[config.mk]
export PLATFORM = asap7
export DESIGN_NAME = lcd_rx_win
export DESIGN_NICKNAME = d
export VERILOG_FILES = /design/src/rtl/lcd_rx_pkg.sv /design/src/rtl/lcd_bus_sync.sv /design/src/rtl/lcd_rx_win.sv
export SDC_FILE = /design/constraint.sdc
export NUM_CORES = 1
export LEC_CHECK = 0
export ABC_AREA = 1
export CORE_AREA = 1.2 1.2 20.6 20.8
export CORNER = TC
export CTS_CLUSTER_SIZE = 12
export DETAILED_ROUTE_END_ITERATION = 16
export DIE_AREA = 0 0 21.8 22
export DONT_BUFFER_PORTS = 1
export GPL_ROUTABILITY_DRIVEN = 1
export SLEW_MARGIN = 20
export SYNTH_ARGS = -nofsm -noshare
export SYNTH_HDL_FRONTEND = slang
export SYNTH_SLANG_ARGS = --single-unit
[constraint.sdc]
# times in ps, capacitances in fF
create_clock -name i_clk -period 420 [get_ports i_clk]
set_input_delay 21 -clock i_clk [delete_from_list [all_inputs] [get_ports i_clk]]
set_output_delay 21 -clock i_clk [all_outputs]
set_load 0.5 [all_outputs]
[src/rtl/lcd_rx_pkg.sv]
// lcd_rx_pkg: command codes and decoder states shared by the LCD write-bus receiver.
package lcd_rx_pkg;
    localparam logic [7:0] CMD_CASET  = 8'h2A;
    localparam logic [7:0] CMD_PASET  = 8'h2B;
    localparam logic [7:0] CMD_RAMWR  = 8'h2C;
    localparam logic [7:0] CMD_RAMWRC = 8'h3C;
    typedef enum logic [2:0] {IDLE, PARAM, CASET, PASET, PIX} state_e;
endpackage

[src/rtl/lcd_bus_sync.sv]
// lcd_bus_sync: brings the asynchronous 8080 bus into i_clk and flags each selected wr rising edge.
module lcd_bus_sync #(
    parameter int DATA_W      = 16,
    parameter int SYNC_STAGES = 2
) (
    input  logic              i_clk,
    input  logic              i_rst_n,
    input  logic              lcd_wr_i,
    input  logic              lcd_rs_i,
    input  logic              lcd_cs_n_i,
    input  logic              lcd_rst_n_i,
    input  logic [DATA_W-1:0] lcd_data_i,
    output logic              wr_stb_o,
    output logic              rs_o,
    output logic              cs_rise_o,
    output logic              lcd_rst_n_o,
    output logic [DATA_W-1:0] data_o
);
    localparam int W = DATA_W + 4;
    // Idle bus: wr low, deselected, panel held in reset until the chain fills.
    localparam logic [W-1:0] SYNC_RST = {4'b0010, {DATA_W{1'b0}}};
    logic [W-1:0]      sync_q [SYNC_STAGES];
    logic [W-1:0]      s;
    logic              wr_prev_q, cs_prev_q, wr_stb_q, rs_q, cs_rise_q, lcd_rst_n_q;
    logic [DATA_W-1:0] data_q;
    assign s = sync_q[SYNC_STAGES-1];
    always_ff @(posedge i_clk or negedge i_rst_n) begin
        if (!i_rst_n) begin
            for (int i = 0; i < SYNC_STAGES; i++) sync_q[i] <= SYNC_RST;
            wr_prev_q   <= 1'b0;
            cs_prev_q   <= 1'b1;
            wr_stb_q    <= 1'b0;
            rs_q        <= 1'b0;
            cs_rise_q   <= 1'b0;
            lcd_rst_n_q <= 1'b0;
            data_q      <= '0;
        end else begin
            sync_q[0] <= {lcd_wr_i, lcd_rs_i, lcd_cs_n_i, lcd_rst_n_i, lcd_data_i};
            for (int i = 1; i < SYNC_STAGES; i++) sync_q[i] <= sync_q[i-1];
            wr_prev_q   <= s[W-1];
            cs_prev_q   <= s[W-3];
            wr_stb_q    <= s[W-1] & ~wr_prev_q & ~s[W-3];
            rs_q        <= s[W-2];
            cs_rise_q   <= s[W-3] & ~cs_prev_q;
            lcd_rst_n_q <= s[W-4];
            data_q      <= s[DATA_W-1:0];
        end
    end
    assign wr_stb_o    = wr_stb_q;
    assign rs_o        = rs_q;
    assign cs_rise_o   = cs_rise_q;
    assign lcd_rst_n_o = lcd_rst_n_q;
    assign data_o      = data_q;
endmodule

[src/rtl/lcd_rx_win.sv]
// lcd_rx_win: 8080 LCD write-bus receiver; decodes commands/params, tracks the
// CASET/PASET window and emits RAMWR/RAMWRC pixels tagged with their x/y.
module lcd_rx_win #(
    parameter int BUS8        = 0,
    parameter int DATA_W      = 16,
    parameter int SYNC_STAGES = 2,
    parameter int X_W         = 9,
    parameter int Y_W         = 9,
    parameter int H_RES       = 320,
    parameter int V_RES       = 240
) (
    input  logic              i_clk,
    input  logic              i_rst_n,
    input  logic              i_lcd_wr,
    input  logic              i_lcd_rs,
    input  logic              i_lcd_cs_n,
    input  logic              i_lcd_rst_n,
    input  logic [DATA_W-1:0] i_lcd_data,
    output logic [7:0]        o_command,
    output logic              o_command_latch,
    output logic [7:0]        o_param,
    output logic              o_param_latch,
    output logic [15:0]       o_pixel,
    output logic [X_W-1:0]    o_pixel_x,
    output logic [Y_W-1:0]    o_pixel_y,
    output logic              o_pixel_valid,
    output logic              o_frame_start,
    output logic [X_W-1:0]    o_win_xs,
    output logic [X_W-1:0]    o_win_xe,
    output logic [Y_W-1:0]    o_win_ys,
    output logic [Y_W-1:0]    o_win_ye
);
    import lcd_rx_pkg::*;
    typedef struct packed {
        state_e         state;
        logic [7:0]     cmd;
        logic           cmd_latch;
        logic [7:0]     param;
        logic           param_latch;
        logic [15:0]    pixel;
        logic [X_W-1:0] px;
        logic [Y_W-1:0] py;
        logic           pix_valid;
        logic           frame;
        logic [X_W-1:0] xs, xe, cx;
        logic [Y_W-1:0] ys, ye, cy;
        logic [2:0]     idx;
        logic           phase;
        logic [7:0]     hi, b0, b1, b2;
    } regs_t;
    localparam regs_t RST = '{state: IDLE, cmd: '0, cmd_latch: 1'b0, param: '0, param_latch: 1'b0,
                              pixel: '0, px: '0, py: '0, pix_valid: 1'b0, frame: 1'b0,
                              xs: '0, xe: X_W'(H_RES - 1), cx: '0, ys: '0, ye: Y_W'(V_RES - 1), cy: '0,
                              idx: '0, phase: 1'b0, hi: '0, b0: '0, b1: '0, b2: '0};
    logic              wr_stb, rs, cs_rise, lcd_rst_n, last_x;
    logic [DATA_W-1:0] data;
    logic [7:0]        data_b;
    logic [15:0]       data_w;
    logic [X_W-1:0]    sx, ex;
    logic [Y_W-1:0]    sy, ey;
    regs_t             r_q, r_d;
    lcd_bus_sync #(.DATA_W(DATA_W), .SYNC_STAGES(SYNC_STAGES)) u_sync (
        .i_clk(i_clk), .i_rst_n(i_rst_n), .lcd_wr_i(i_lcd_wr), .lcd_rs_i(i_lcd_rs),
        .lcd_cs_n_i(i_lcd_cs_n), .lcd_rst_n_i(i_lcd_rst_n), .lcd_data_i(i_lcd_data),
        .wr_stb_o(wr_stb), .rs_o(rs), .cs_rise_o(cs_rise), .lcd_rst_n_o(lcd_rst_n), .data_o(data)
    );
    assign data_b = data[7:0];
    assign data_w = 16'(data);
    // Window bounds arrive big-endian; the 4th byte is still on the bus when the commit happens.
    assign sx     = X_W'({r_q.b0, r_q.b1});
    assign ex     = X_W'({r_q.b2, data_b});
    assign sy     = Y_W'({r_q.b0, r_q.b1});
    assign ey     = Y_W'({r_q.b2, data_b});
    assign last_x = r_q.cx == r_q.xe;
    always_comb begin
        r_d             = r_q;
        r_d.cmd_latch   = 1'b0;
        r_d.param_latch = 1'b0;
        r_d.pix_valid   = 1'b0;
        r_d.frame       = 1'b0;
        if (cs_rise) r_d.phase = 1'b0;
        if (wr_stb && !rs) begin
            r_d.cmd       = data_b;
            r_d.cmd_latch = 1'b1;
            r_d.idx       = 3'd0;
            r_d.phase     = 1'b0;
            r_d.state     = (data_b == CMD_RAMWR || data_b == CMD_RAMWRC) ? PIX :
                            data_b == CMD_CASET ? CASET : data_b == CMD_PASET ? PASET : PARAM;
            if (data_b == CMD_RAMWR) begin
                r_d.cx    = r_q.xs;
                r_d.cy    = r_q.ys;
                r_d.frame = 1'b1;
            end
        end else if (wr_stb && r_q.state == PIX) begin
            if (BUS8 != 0 && !r_q.phase) begin
                r_d.hi    = data_b;
                r_d.phase = 1'b1;
            end else begin
                r_d.pixel     = BUS8 != 0 ? {r_q.hi, data_b} : data_w;
                r_d.px        = r_q.cx;
                r_d.py        = r_q.cy;
                r_d.pix_valid = 1'b1;
                r_d.phase     = 1'b0;
                r_d.cx        = last_x ? r_q.xs : r_q.cx + X_W'(1);
                r_d.cy        = !last_x ? r_q.cy : r_q.cy == r_q.ye ? r_q.ys : r_q.cy + Y_W'(1);
            end
        end else if (wr_stb) begin
            r_d.param       = data_b;
            r_d.param_latch = 1'b1;
            r_d.idx         = r_q.idx == 3'd4 ? 3'd4 : r_q.idx + 3'd1;
            r_d.b0          = r_q.idx == 3'd0 ? data_b : r_q.b0;
            r_d.b1          = r_q.idx == 3'd1 ? data_b : r_q.b1;
            r_d.b2          = r_q.idx == 3'd2 ? data_b : r_q.b2;
            if (r_q.idx == 3'd3 && r_q.state == CASET && sx <= ex) begin
                r_d.xs = sx;
                r_d.xe = ex;
            end
            if (r_q.idx == 3'd3 && r_q.state == PASET && sy <= ey) begin
                r_d.ys = sy;
                r_d.ye = ey;
            end
        end
        if (!lcd_rst_n) r_d = RST;
    end
    always_ff @(posedge i_clk or negedge i_rst_n) begin
        if (!i_rst_n) r_q <= RST;
        else r_q <= r_d;
    end
    assign o_command       = r_q.cmd;
    assign o_command_latch = r_q.cmd_latch;
    assign o_param         = r_q.param;
    assign o_param_latch   = r_q.param_latch;
    assign o_pixel         = r_q.pixel;
    assign o_pixel_x       = r_q.px;
    assign o_pixel_y       = r_q.py;
    assign o_pixel_valid   = r_q.pix_valid;
    assign o_frame_start   = r_q.frame;
    assign o_win_xs        = r_q.xs;
    assign o_win_xe        = r_q.xe;
    assign o_win_ys        = r_q.ys;
    assign o_win_ye        = r_q.ye;
endmodule

==> results.ini, run 1 <==
[sta]
setup_viol=0
rsz0062_at_grt=no
relSlewSlack_pct=37.14
worst_slack_ps=61.77
finalHoldViolCount=0
period_share_pct=85.29
clock.fmax_mhz=2792
period_minus_slack_ps=358.2
finalMaxSlewViolations=0
clock_skew_ps=8.011
tns_ps=0
tightestPinTransition_ps=201.2

[drt]
wl_um=2807
wire_per_inst_um=2.173
drtPass1Iterations=4
drc=0
drt_iter0_drc=227
num_vias=8160
via_per_inst=6.316
route.antenna.remaining_nets=0

[placement]
gp_congestion=0.5621
dpl-instance-area_sq_um=141.6
dp_hpwl_um=1959
io_buffers=0
dp_slack_ps=62.14

[critical_path]
required_ps=499
r2r-start=u_sync.lcd_rst_n_o
endpoint_kind=register
reg2reg_depth=3
slowest_delay_ps=115
crit_path_start_kind=register
path_class=register to register
crit_fanout=35
r2r_end=o_pixel[3]
critPathBufInv=1
slowest_stage=NOR2x1
reg2reg_slack_ps=62
worst_path_dominant_cell_family=simple AND/OR/NAND/NOR gates
cp.arrival_ps=437
crit_chain=BUFx3 > NOR2x1 > AO32x1

[clocking]
path_clk_slew_ps=21
htree_levels=4
cts-hold-fix-buffers=125
clk_latency_ps=90
clock-sinks=184
cts_tree=built
cts-root-buf=BUFx4
postCtsSetupRepairBufs=0
numCtsBuffers=17
clk_path_buf_depth=2

[grt]
grt_pass1_vias=7495
grt-ovfl-total=0
grt_max_degree=124
grtUsageTotal_pct=7.243
grt_pass1_wl_um=4322

[finish]
area.growth.synth_to_final_pct=15.20
drive_above_1_share_pct=22.39
fin_area_sq_um=158.6
nets=1157
diodes=0

[synth]
synth_compound_area_share_pct=14.41
yosysSeqAreaShare_pct=50.68
synth_seq_cells=184
synth_comb_area_leader=simple AND/OR/NAND/NOR gates
syn_area_sq_um=137.6
synth_xor_area_share_pct=3.983
ys.flop_type=DFFASRHQNx1
yosysWarnings=1
async_flop_share_pct=100.0
synth-adder-area-share_pct=0
synth_cell_types=37
synthCells=912
avgSynthCellArea_sq_um=0.1509
yosys.area_share.simple_pct=18.24

[min_path]
hp-class=input port to register
holdPathEnd=u_sync.sync_q[24]
hold_depth=6
hp-start=i_lcd_data[4]

[die]
die-area_sq_um=479.6
core_area_sq_um=375.8
die_w_um=21.80
row_count=72
initial_core_util_pct=36.62
ioPinCount=112
die_h_um=22

[pwr]
p_leak_nw=101.7
ir_drop_v=0.003473
p_per_area_mw_per_mm2=5719

[flow_run]
maxCapViolations=0

[run_status]
status=finished, final reports clean

-- worst max path at each step --
stage,from,endpoint,slack [ps],cells past startpoint
3_5_place_dp,u_sync.lcd_rst_n_o,o_pixel[7],62,3
6_report,u_sync.lcd_rst_n_o,o_pixel[3],62,3
4_1_cts,u_sync.lcd_rst_n_o,o_pixel[3],56,3
2_1_floorplan,r_q[16],o_win_xs[7],103,9
5_1_grt,u_sync.lcd_rst_n_o,o_pixel[3],45,3
3_3_place_gp,u_sync.lcd_rst_n_o,o_pixel[7],67,3
-- metrics by stage --
stage          hold WS [ps]  utilization [%]  instances  total power [mW]
2_1_floorplan        -5.668                -       1095            0.4491
5_1_grt               9.009            42.19       1292            0.9369
3_3_place_gp          4.408            37.67       1132            0.4541
3_5_place_dp          4.385            37.67       1132            0.4549
6_report              15.39            42.19       1292            0.9067
4_1_cts               2.579            41.94       1289            0.9101
-- layer usage --
layer	wire length [um]	GRT usage [%]	part of all wire (%)
M3	1466	15.12	52
M4	207	2.675	7.4
M2	1074	16.15	38
M7	0	0	0
M6	0	0	0
M5	59	1.326	2.1
-- report_power, final --
| group | internal, mW | switching [mW] | total [mW] |
|---|---|---|---|
| clock network | 0.194 | 0.234 | 0.428 |
| registers | 0.353 | 0.0115 | 0.364 |
| logic | 0.0421 | 0.0722 | 0.114 |
| total | 0.589 | 0.318 | 0.907 |
-- kinds of logic after synthesis --
group	count (synthesis)
AOI/OAI and AO/OA	172
xor gates and xnor gates	34
buffers and inverters	303
DFF	184
other	1
and+or+nand+nor	218
-- worst register-to-register path, stage delays in order (launching register included) --
cell	delay, ps
DFFASRHQNx1	83
BUFx3	76
NOR2x1	117
AO32x1	73
-- state kept, by name, indices dropped and copies added, names as in the netlist, 8 cells and up --
signal         flops
u_sync.sync_q     20
o_command          8
o_win_ys           9
o_pixel_y          9
o_param            8
o_pixel           16
o_pixel_x          9
o_win_xe           9
o_win_xs           9
r_q               33
u_sync.data_o     16
u_sync.s          20
o_win_ye           9
-- synthesized netlist by cell type (3+ instances only) --
cell / instances / area, sq um
AO32x1: 25 / 2.916
AO21x1: 22 / 1.925
NAND2x2: 11 / 1.604
AOI21x1: 23 / 2.683
NAND3x2: 13 / 3.791
INVx2: 5 / 0.2916
NAND2x1: 63 / 5.511
AND2x2: 12 / 1.050
AND4x1: 5 / 0.5103
NOR3x1: 3 / 0.4811
NOR2x2: 5 / 0.7290
BUFx2: 102 / 7.436
AND3x1: 16 / 1.400
NAND3x1: 25 / 4.010
BUFx3: 4 / 0.3499
INVx1: 181 / 7.917
XOR2x2: 11 / 1.764
OA21x2: 5 / 0.5103
INVx3: 3 / 0.2187
BUFx6f: 5 / 0.7290
OAI21x1: 67 / 7.815
XNOR2x2: 21 / 3.368
AO22x1: 27 / 3.543
DFFASRHQNx1: 184 / 69.75
NOR2x1: 59 / 5.161
-- layout make-up --
type | count | area (sq um)
timing repair buffer | 135 | 10.99
tap | 144 | 4.199
inverter | 189 | 8.427
clock buffer | 17 | 3.368
clock inverter | 15 | 3.353
multi-input combinational | 424 | 50.42
sequential | 184 | 69.75
fill | 1789 | 217.3
tie | 184 | 8.048
-- layout by cell type, fill, tap and decap left out, types with 13 or more instances in the layout --
master         n
TIEHIx1      184
BUFx10        16
NAND3x2       13
BUFx2        124
NAND3x1       25
AOI21x1       23
OAI21x1       67
NOR2x1        59
AO32x1        25
INVx1        181
NAND2x1       63
AO22x1        27
AND3x1        16
XNOR2x2       21
DFFASRHQNx1  184
AO21x1        22
(Power assumes the default switching activity.)
==> run 2: changes to the inputs <==
CORE_AREA = 1.2 1.2 15.6 15.8   (was 1.2 1.2 20.6 20.8)
DIE_AREA = 0 0 16.8 17   (was 0 0 21.8 22)
PLACE_DENSITY = 0.86   (was not set)
clock period = 440 ps   (was 420 ps; I/O delays follow)
==> results.ini, run 2 (same netlist as run 1, synthesis figures left out) <==
[critical_path]
crit_path_start_kind=register
crit_fanout=14  ; -60%
endpoint_kind=register
path_class=register to register
required_ps=505  ; +6 ps
cp.arrival_ps=437  ; about the same

[drt]
wl_um=2512  ; -11%
wl_m4_um=265  ; +28%
drc=0  ; unchanged
drtPass1Iterations=4  ; unchanged
m3_length_um=1388  ; -5.3%
via_per_inst=6.696  ; +6.0%
route.antenna.remaining_nets=0  ; unchanged
num_vias=8310  ; +1.8%
wire_per_inst_um=2.024  ; -6.8%
drt_iter0_drc=188  ; -17%
wl_m2_um=790  ; -26%

[grt]
grt_pass1_vias=7588  ; +1.2%
grt-ovfl-total=0  ; unchanged
grt_pass1_wl_um=3956  ; -8.5%
grtUsageTotal_pct=10.86  ; +3.6 points
grt_max_degree=143  ; +15%

[clocking]
numCtsBuffers=17  ; unchanged
path_clk_slew_ps=19  ; -3 ps
clk_path_buf_depth=2  ; unchanged
htree_levels=4  ; unchanged
clk_latency_ps=87  ; -3 ps
clock-sinks=184  ; unchanged
cts_tree=built
postCtsSetupRepairBufs=0  ; unchanged
cts-root-buf=BUFx4

[flow_run]
maxCapViolations=0  ; unchanged

[sta]
finalMaxSlewViolations=0  ; unchanged
period_share_pct=84.50  ; -0.79 points
finalHoldViolCount=0  ; unchanged
rsz0062_at_grt=no
tightestPinTransition_ps=184.5  ; -16.67 ps
clock.fmax_mhz=2690  ; -3.7%
tns_ps=0  ; unchanged
setup_viol=0  ; unchanged
clock_skew_ps=7.948  ; -0.06281 ps
relSlewSlack_pct=42.35  ; +5.2 points
period_minus_slack_ps=371.8  ; +13.58 ps
worst_slack_ps=68.19  ; +6.418 ps

[pwr]
power_uw=868.8  ; -4.2%
comb_power_share_pct=12.3  ; -0.3 points
ir_drop_v=0.003200  ; -7.9%
sw_frac_of_total_pct=33.17  ; -1.8 points
clock_power_share_pct=47.6  ; +0.4 points
p_int_uw=580.5  ; -1.5%
p_seq_share_pct=40.1  ; about the same
netSwitchingPower_uw=288.2  ; -9.2%
p_per_area_mw_per_mm2=5567  ; -2.7%
p_leak_nw=100.9  ; -0.78%

[die]
initial_core_util_pct=67.21  ; +31 points
row_count=53  ; -26%
die_h_um=17  ; -23%
die_w_um=16.80  ; -23%
core_area_sq_um=204.8  ; -46%
die-area_sq_um=285.6  ; -40%
ioPinCount=112  ; unchanged

[finish]
largest_reg_flops=33  ; unchanged
fin_area_sq_um=156.1  ; -1.6%
area.growth.synth_to_final_pct=13.39
diodes=0  ; unchanged
nets=1144  ; -1.1%
drive_above_1_share_pct=21.50  ; -0.89 points
final_cell_mix=DFFASRHQNx1 (184), TIEHIx1 (184), INVx1 (181)
regMostFlops=r_q

[placement]
dp_hpwl_um=1727  ; -12%
gp_congestion=0.5847  ; +4.0%
io_buffers=0  ; unchanged
dp_slack_ps=73.15  ; +11.01 ps
dpl-instance-area_sq_um=140.4  ; -0.82%

[run_status]
status=finished, final reports clean

[min_path]
hp-class=input port to register

[run 2: path summary, 6_finish.rpt]
| kind | start | endpoint | slack, ps | cells after the start |
|---|---|---|---|---|
| setup / recovery | r_q[144] | o_win_ye[7] | 68 | 9 |
| hold / removal | i_lcd_data[1] | u_sync.sync_q[21] | 4 | 5 |
| setup reg to reg | r_q[144] | o_win_ye[7] | 68 | 9 |
| hold reg to reg | u_sync.s[13] | u_sync.data_o[13] | 41 | 1 |
| max in group asynchronous | i_rst_n | u_sync.sync_q[37] | 250 | 8 |
| min in group asynchronous | i_rst_n | o_win_xs[4] | 8 | 6 |
[run 2: worst max-delay path: stages (launching register included)]
cell	delay (ps)
DFFASRHQNx1	73
NAND2x1	20
OAI21x1	31
NOR2x2	37
NAND3x1	43
INVx2	17
NAND3x2	42
BUFx6f	45
NAND3x1	17
NAND2x1	15
[run 2: area by class of cell]
cell class                      instances  area, sq um
Timing Repair Buffer                  122        9.885
Clock buffer                           20        3.922
Clock inverter                         12        2.522
Tie cell                              184        8.048
Sequential cell                       184        69.75
Fill cell                             899        48.71
Inverter                              189        8.427
Tap cell                              106        3.091
Multi-Input combinational cell        424        50.42
[run 2: layer usage]
metal  vias to the layer above  GRT usage [%]  part of all wire [%]
M1                        2988              -                     -
M7                           -              0                     0
M6                           0              0                     0
M3                         508          24.05                    55
M4                          86          3.288                    11
M2                        4728          23.38                    31
M5                           0          2.159                   2.7
[run 2: repair_timing]
item                       CTS  global route
hold endpoints to repair   204             2
setup endpoints to repair    0             0
hold buffers               111             2
[run 2: metrics by stage]
step	util (%)	hold slack (ps)	instances
after floorplan	-	-4.668	1095
after global placement	68.57	6.305	1094
after detailed placement	68.57	4.895	1094
after CTS	75.71	2.318	1237
after global routing	76.21	0.3315	1241
final	76.21	4.320	1241
[run 2: power groups by stage]
stage / registers (mW) / logic [mW] / clock network (mW)
finish: 0.348 / 0.107 / 0.414
global route: 0.349 / 0.113 / 0.430
CTS: 0.349 / 0.102 / 0.415
detailed placement: 0.357 / 0.0759 / 0
global placement: 0.357 / 0.0747 / 0
floorplan: 0.355 / 0.0736 / 0
==> run 3: changes to the inputs <==
CORE_AREA = 1.2 1.2 16.9 17.1   (was 1.2 1.2 15.6 15.8)
DIE_AREA = 0 0 18.1 18.3   (was 0 0 16.8 17)
PLACE_DENSITY = 0.77   (was 0.86)
clock period = 300 ps   (was 440 ps; I/O delays follow)
==> results.ini, run 3 (same netlist as run 1, synthesis figures left out) <==
[sta]
finalHoldViolCount=0  ; unchanged
holdWs_ps=9.328  ; +5.008 ps
finalMaxSlewViolations=0  ; unchanged
period_share_pct=101.6  ; +17 points
worst_slack_ps=-4.655  ; -72.84 ps
rsz0062_at_grt=yes
clock.fmax_mhz=3282  ; +22%
tightestPinTransition_ps=262.6  ; +78.11 ps
period_minus_slack_ps=304.7  ; -67.16 ps
relSlewSlack_pct=17.94  ; -24 points
clock_skew_ps=7.982  ; +0.03356 ps
setup_viol=24  ; +24

[pwr]
comb_power_share_pct=13.5  ; +1.2 points
sw_frac_of_total_pct=35.97  ; +2.8 points
clock_power_share_pct=48.3  ; +0.7 points
p_per_area_mw_per_mm2=8024  ; +44%
netSwitchingPower_uw=477.6  ; +66%
p_int_uw=850.2  ; +46%
p_seq_share_pct=38.2  ; -1.9 points
p_leak_nw=116.5  ; +15%
ir_drop_v=0.003342  ; +4.4%

[finish]
fillers=1144  ; +27%
drive_above_1_share_pct=27.88  ; +6.4 points
fin_area_sq_um=165.5  ; +6.0%
largest_reg_flops=33  ; unchanged
multi_input_area_sq_um=50.90  ; +0.95%
final_cells=1339  ; +7.9%
nets=1232  ; +7.7%
regMostFlops=r_q
diodes=0  ; unchanged
area.growth.synth_to_final_pct=20.24
final_cell_mix=DFFASRHQNx1 (184), TIEHIx1 (184), INVx1 (179)
ff_latch_area_sq_um=69.75  ; unchanged

[grt]
grt_max_degree=136  ; -4.9%
grt-ovfl-total=0  ; unchanged
grt_pass1_vias=7905  ; +4.2%
grt_pass1_wl_um=4202  ; +6.2%
grtUsageTotal_pct=9.942  ; -0.92 points

[die]
die_h_um=18.30  ; +7.6%
die_w_um=18.10  ; +7.7%
ioPinCount=112  ; unchanged
row_count=58  ; +9.4%
die-area_sq_um=331.2  ; +16%
core_area_sq_um=244.4  ; +19%
initial_core_util_pct=56.32  ; -11 points

[placement]
dp_hpwl_um=1841  ; +6.6%
io_buffers=0  ; unchanged
gp_congestion=0.5584  ; -4.5%
dp.cells=1163  ; +6.3%
dpl-instance-area_sq_um=146.6  ; +4.4%

[drt]
drc=0  ; unchanged
num_vias=8613  ; +3.6%
via_per_inst=6.432  ; -3.9%
drt_iter0_drc=242  ; +29%
drtPass1Iterations=4  ; unchanged
wl_um=2657  ; +5.8%
wire_per_inst_um=1.984  ; -2.0%
route.antenna.remaining_nets=0  ; unchanged

[critical_path]
r2r_end=o_win_ys[5]
path_class=register to register
reg2reg_slack_ps=-5  ; -73 ps
required_ps=365  ; -140 ps
cp.arrival_ps=370  ; -67 ps
r2r-start=u_sync.data_o[5]
crit_path_start_kind=register
crit_fanout=8  ; -6
endpoint_kind=register
cp-startpoint=u_sync.data_o[5]
reg2reg_depth=10  ; +1
endpoint=o_win_ys[5]

[clocking]
cts_tree=built
clk_latency_ps=88  ; about the same
numCtsBuffers=17  ; unchanged
htree_levels=4  ; unchanged
cts-root-buf=BUFx4
clock-sinks=184  ; unchanged
clk_path_buf_depth=2  ; unchanged
path_clk_slew_ps=24  ; +5 ps

[run_status]
violations=negative setup slack
status=finished with violations

[min_path]
hp-class=input port to register
hp-start=i_lcd_cs_n

[flow_run]
maxCapViolations=0  ; unchanged

[run 3: changes by cell type in the layout (fill, tap and decap cells not counted), moves of 3 or more]
cell	previous run	this run
CKINVDCx8	0	4
NOR2x1	59	55
CKINVDCx6p67	3	0
INVx11	0	4
BUFx2	112	126
NOR2x2	5	9
BUFx3	6	62
BUFx6f	1	18
[run 3: worst min path at each step]
stage,cells past startpoint,end
floorplan,0,o_win_xe[0]
global placement,0,o_pixel[15]
detailed placement,0,u_sync.data_o[15]
CTS,6,u_sync.sync_q[33]
global route,6,u_sync.sync_q[31]
finish,6,u_sync.sync_q[37]
[run 3: critical path, cell delays in order (launching register included)]
cell and delay (ps):
DFFASRHQNx1 71, INVx3 27, NOR2x2 17, NOR2x1 15
NAND2x1 14, NOR2x2 18, AOI21x1 25, NAND3x2 31
BUFx6f 33, NAND3x2 14, NAND2x2 13
[run 3: area by class of cell]
cell class                      count  area share, %
Clock buffer                       17          2.035
Sequential cell                   184          42.15
Multi-Input combinational cell    424          30.75
Tap cell                          116          2.044
Timing Repair Buffer              210          10.89
Tie cell                          184          4.863
Clock inverter                     15          2.158
Inverter                          189          5.110
[run 3: power by group through the flow]
stage                     clock [mW]  sequential (mW)  combinational [mW]
final                          0.641            0.508               0.179
after global routing           0.667            0.508               0.189
after CTS                      0.646            0.508               0.173
after detailed placement           0            0.521               0.127
after global placement             0            0.521               0.126
after floorplan                    0            0.521               0.108
[run 3: repair_timing]
item | in CTS | in global routing
hold endpoints to repair | 204 | 0
cloned | 1 | 0
setup buffers | 8 | 6
endpoints found under the setup margin | 32 | 58
hold buffers | 129 | 0
pin swaps | 5 | 7
[run 3: per-stage QoR]
step                worst slack, ps  TNS (ps)  utilization (%)  total power, mW
floorplan                    -12.36    -299.8                -           0.6290
global placement              1.355         0            59.99           0.6464
detailed placement           -4.138    -19.40            59.99           0.6480
CTS                          -2.771    -28.28            67.13            1.326
global route                 -13.93    -374.6            67.72            1.365
finish                       -4.655    -60.48            67.72            1.328
[run 3: per-layer routing]
metal / GRT usage [%] / up-vias / wire (um)
M3: 21.17 / 514 / 1424
M6: 0 / 0 / 0
M5: 2.236 / 0 / 72
M4: 2.625 / 92 / 269
M2: 22.55 / 4841 / 890
M7: 0 / - / 0
M1: - / 3166 / -
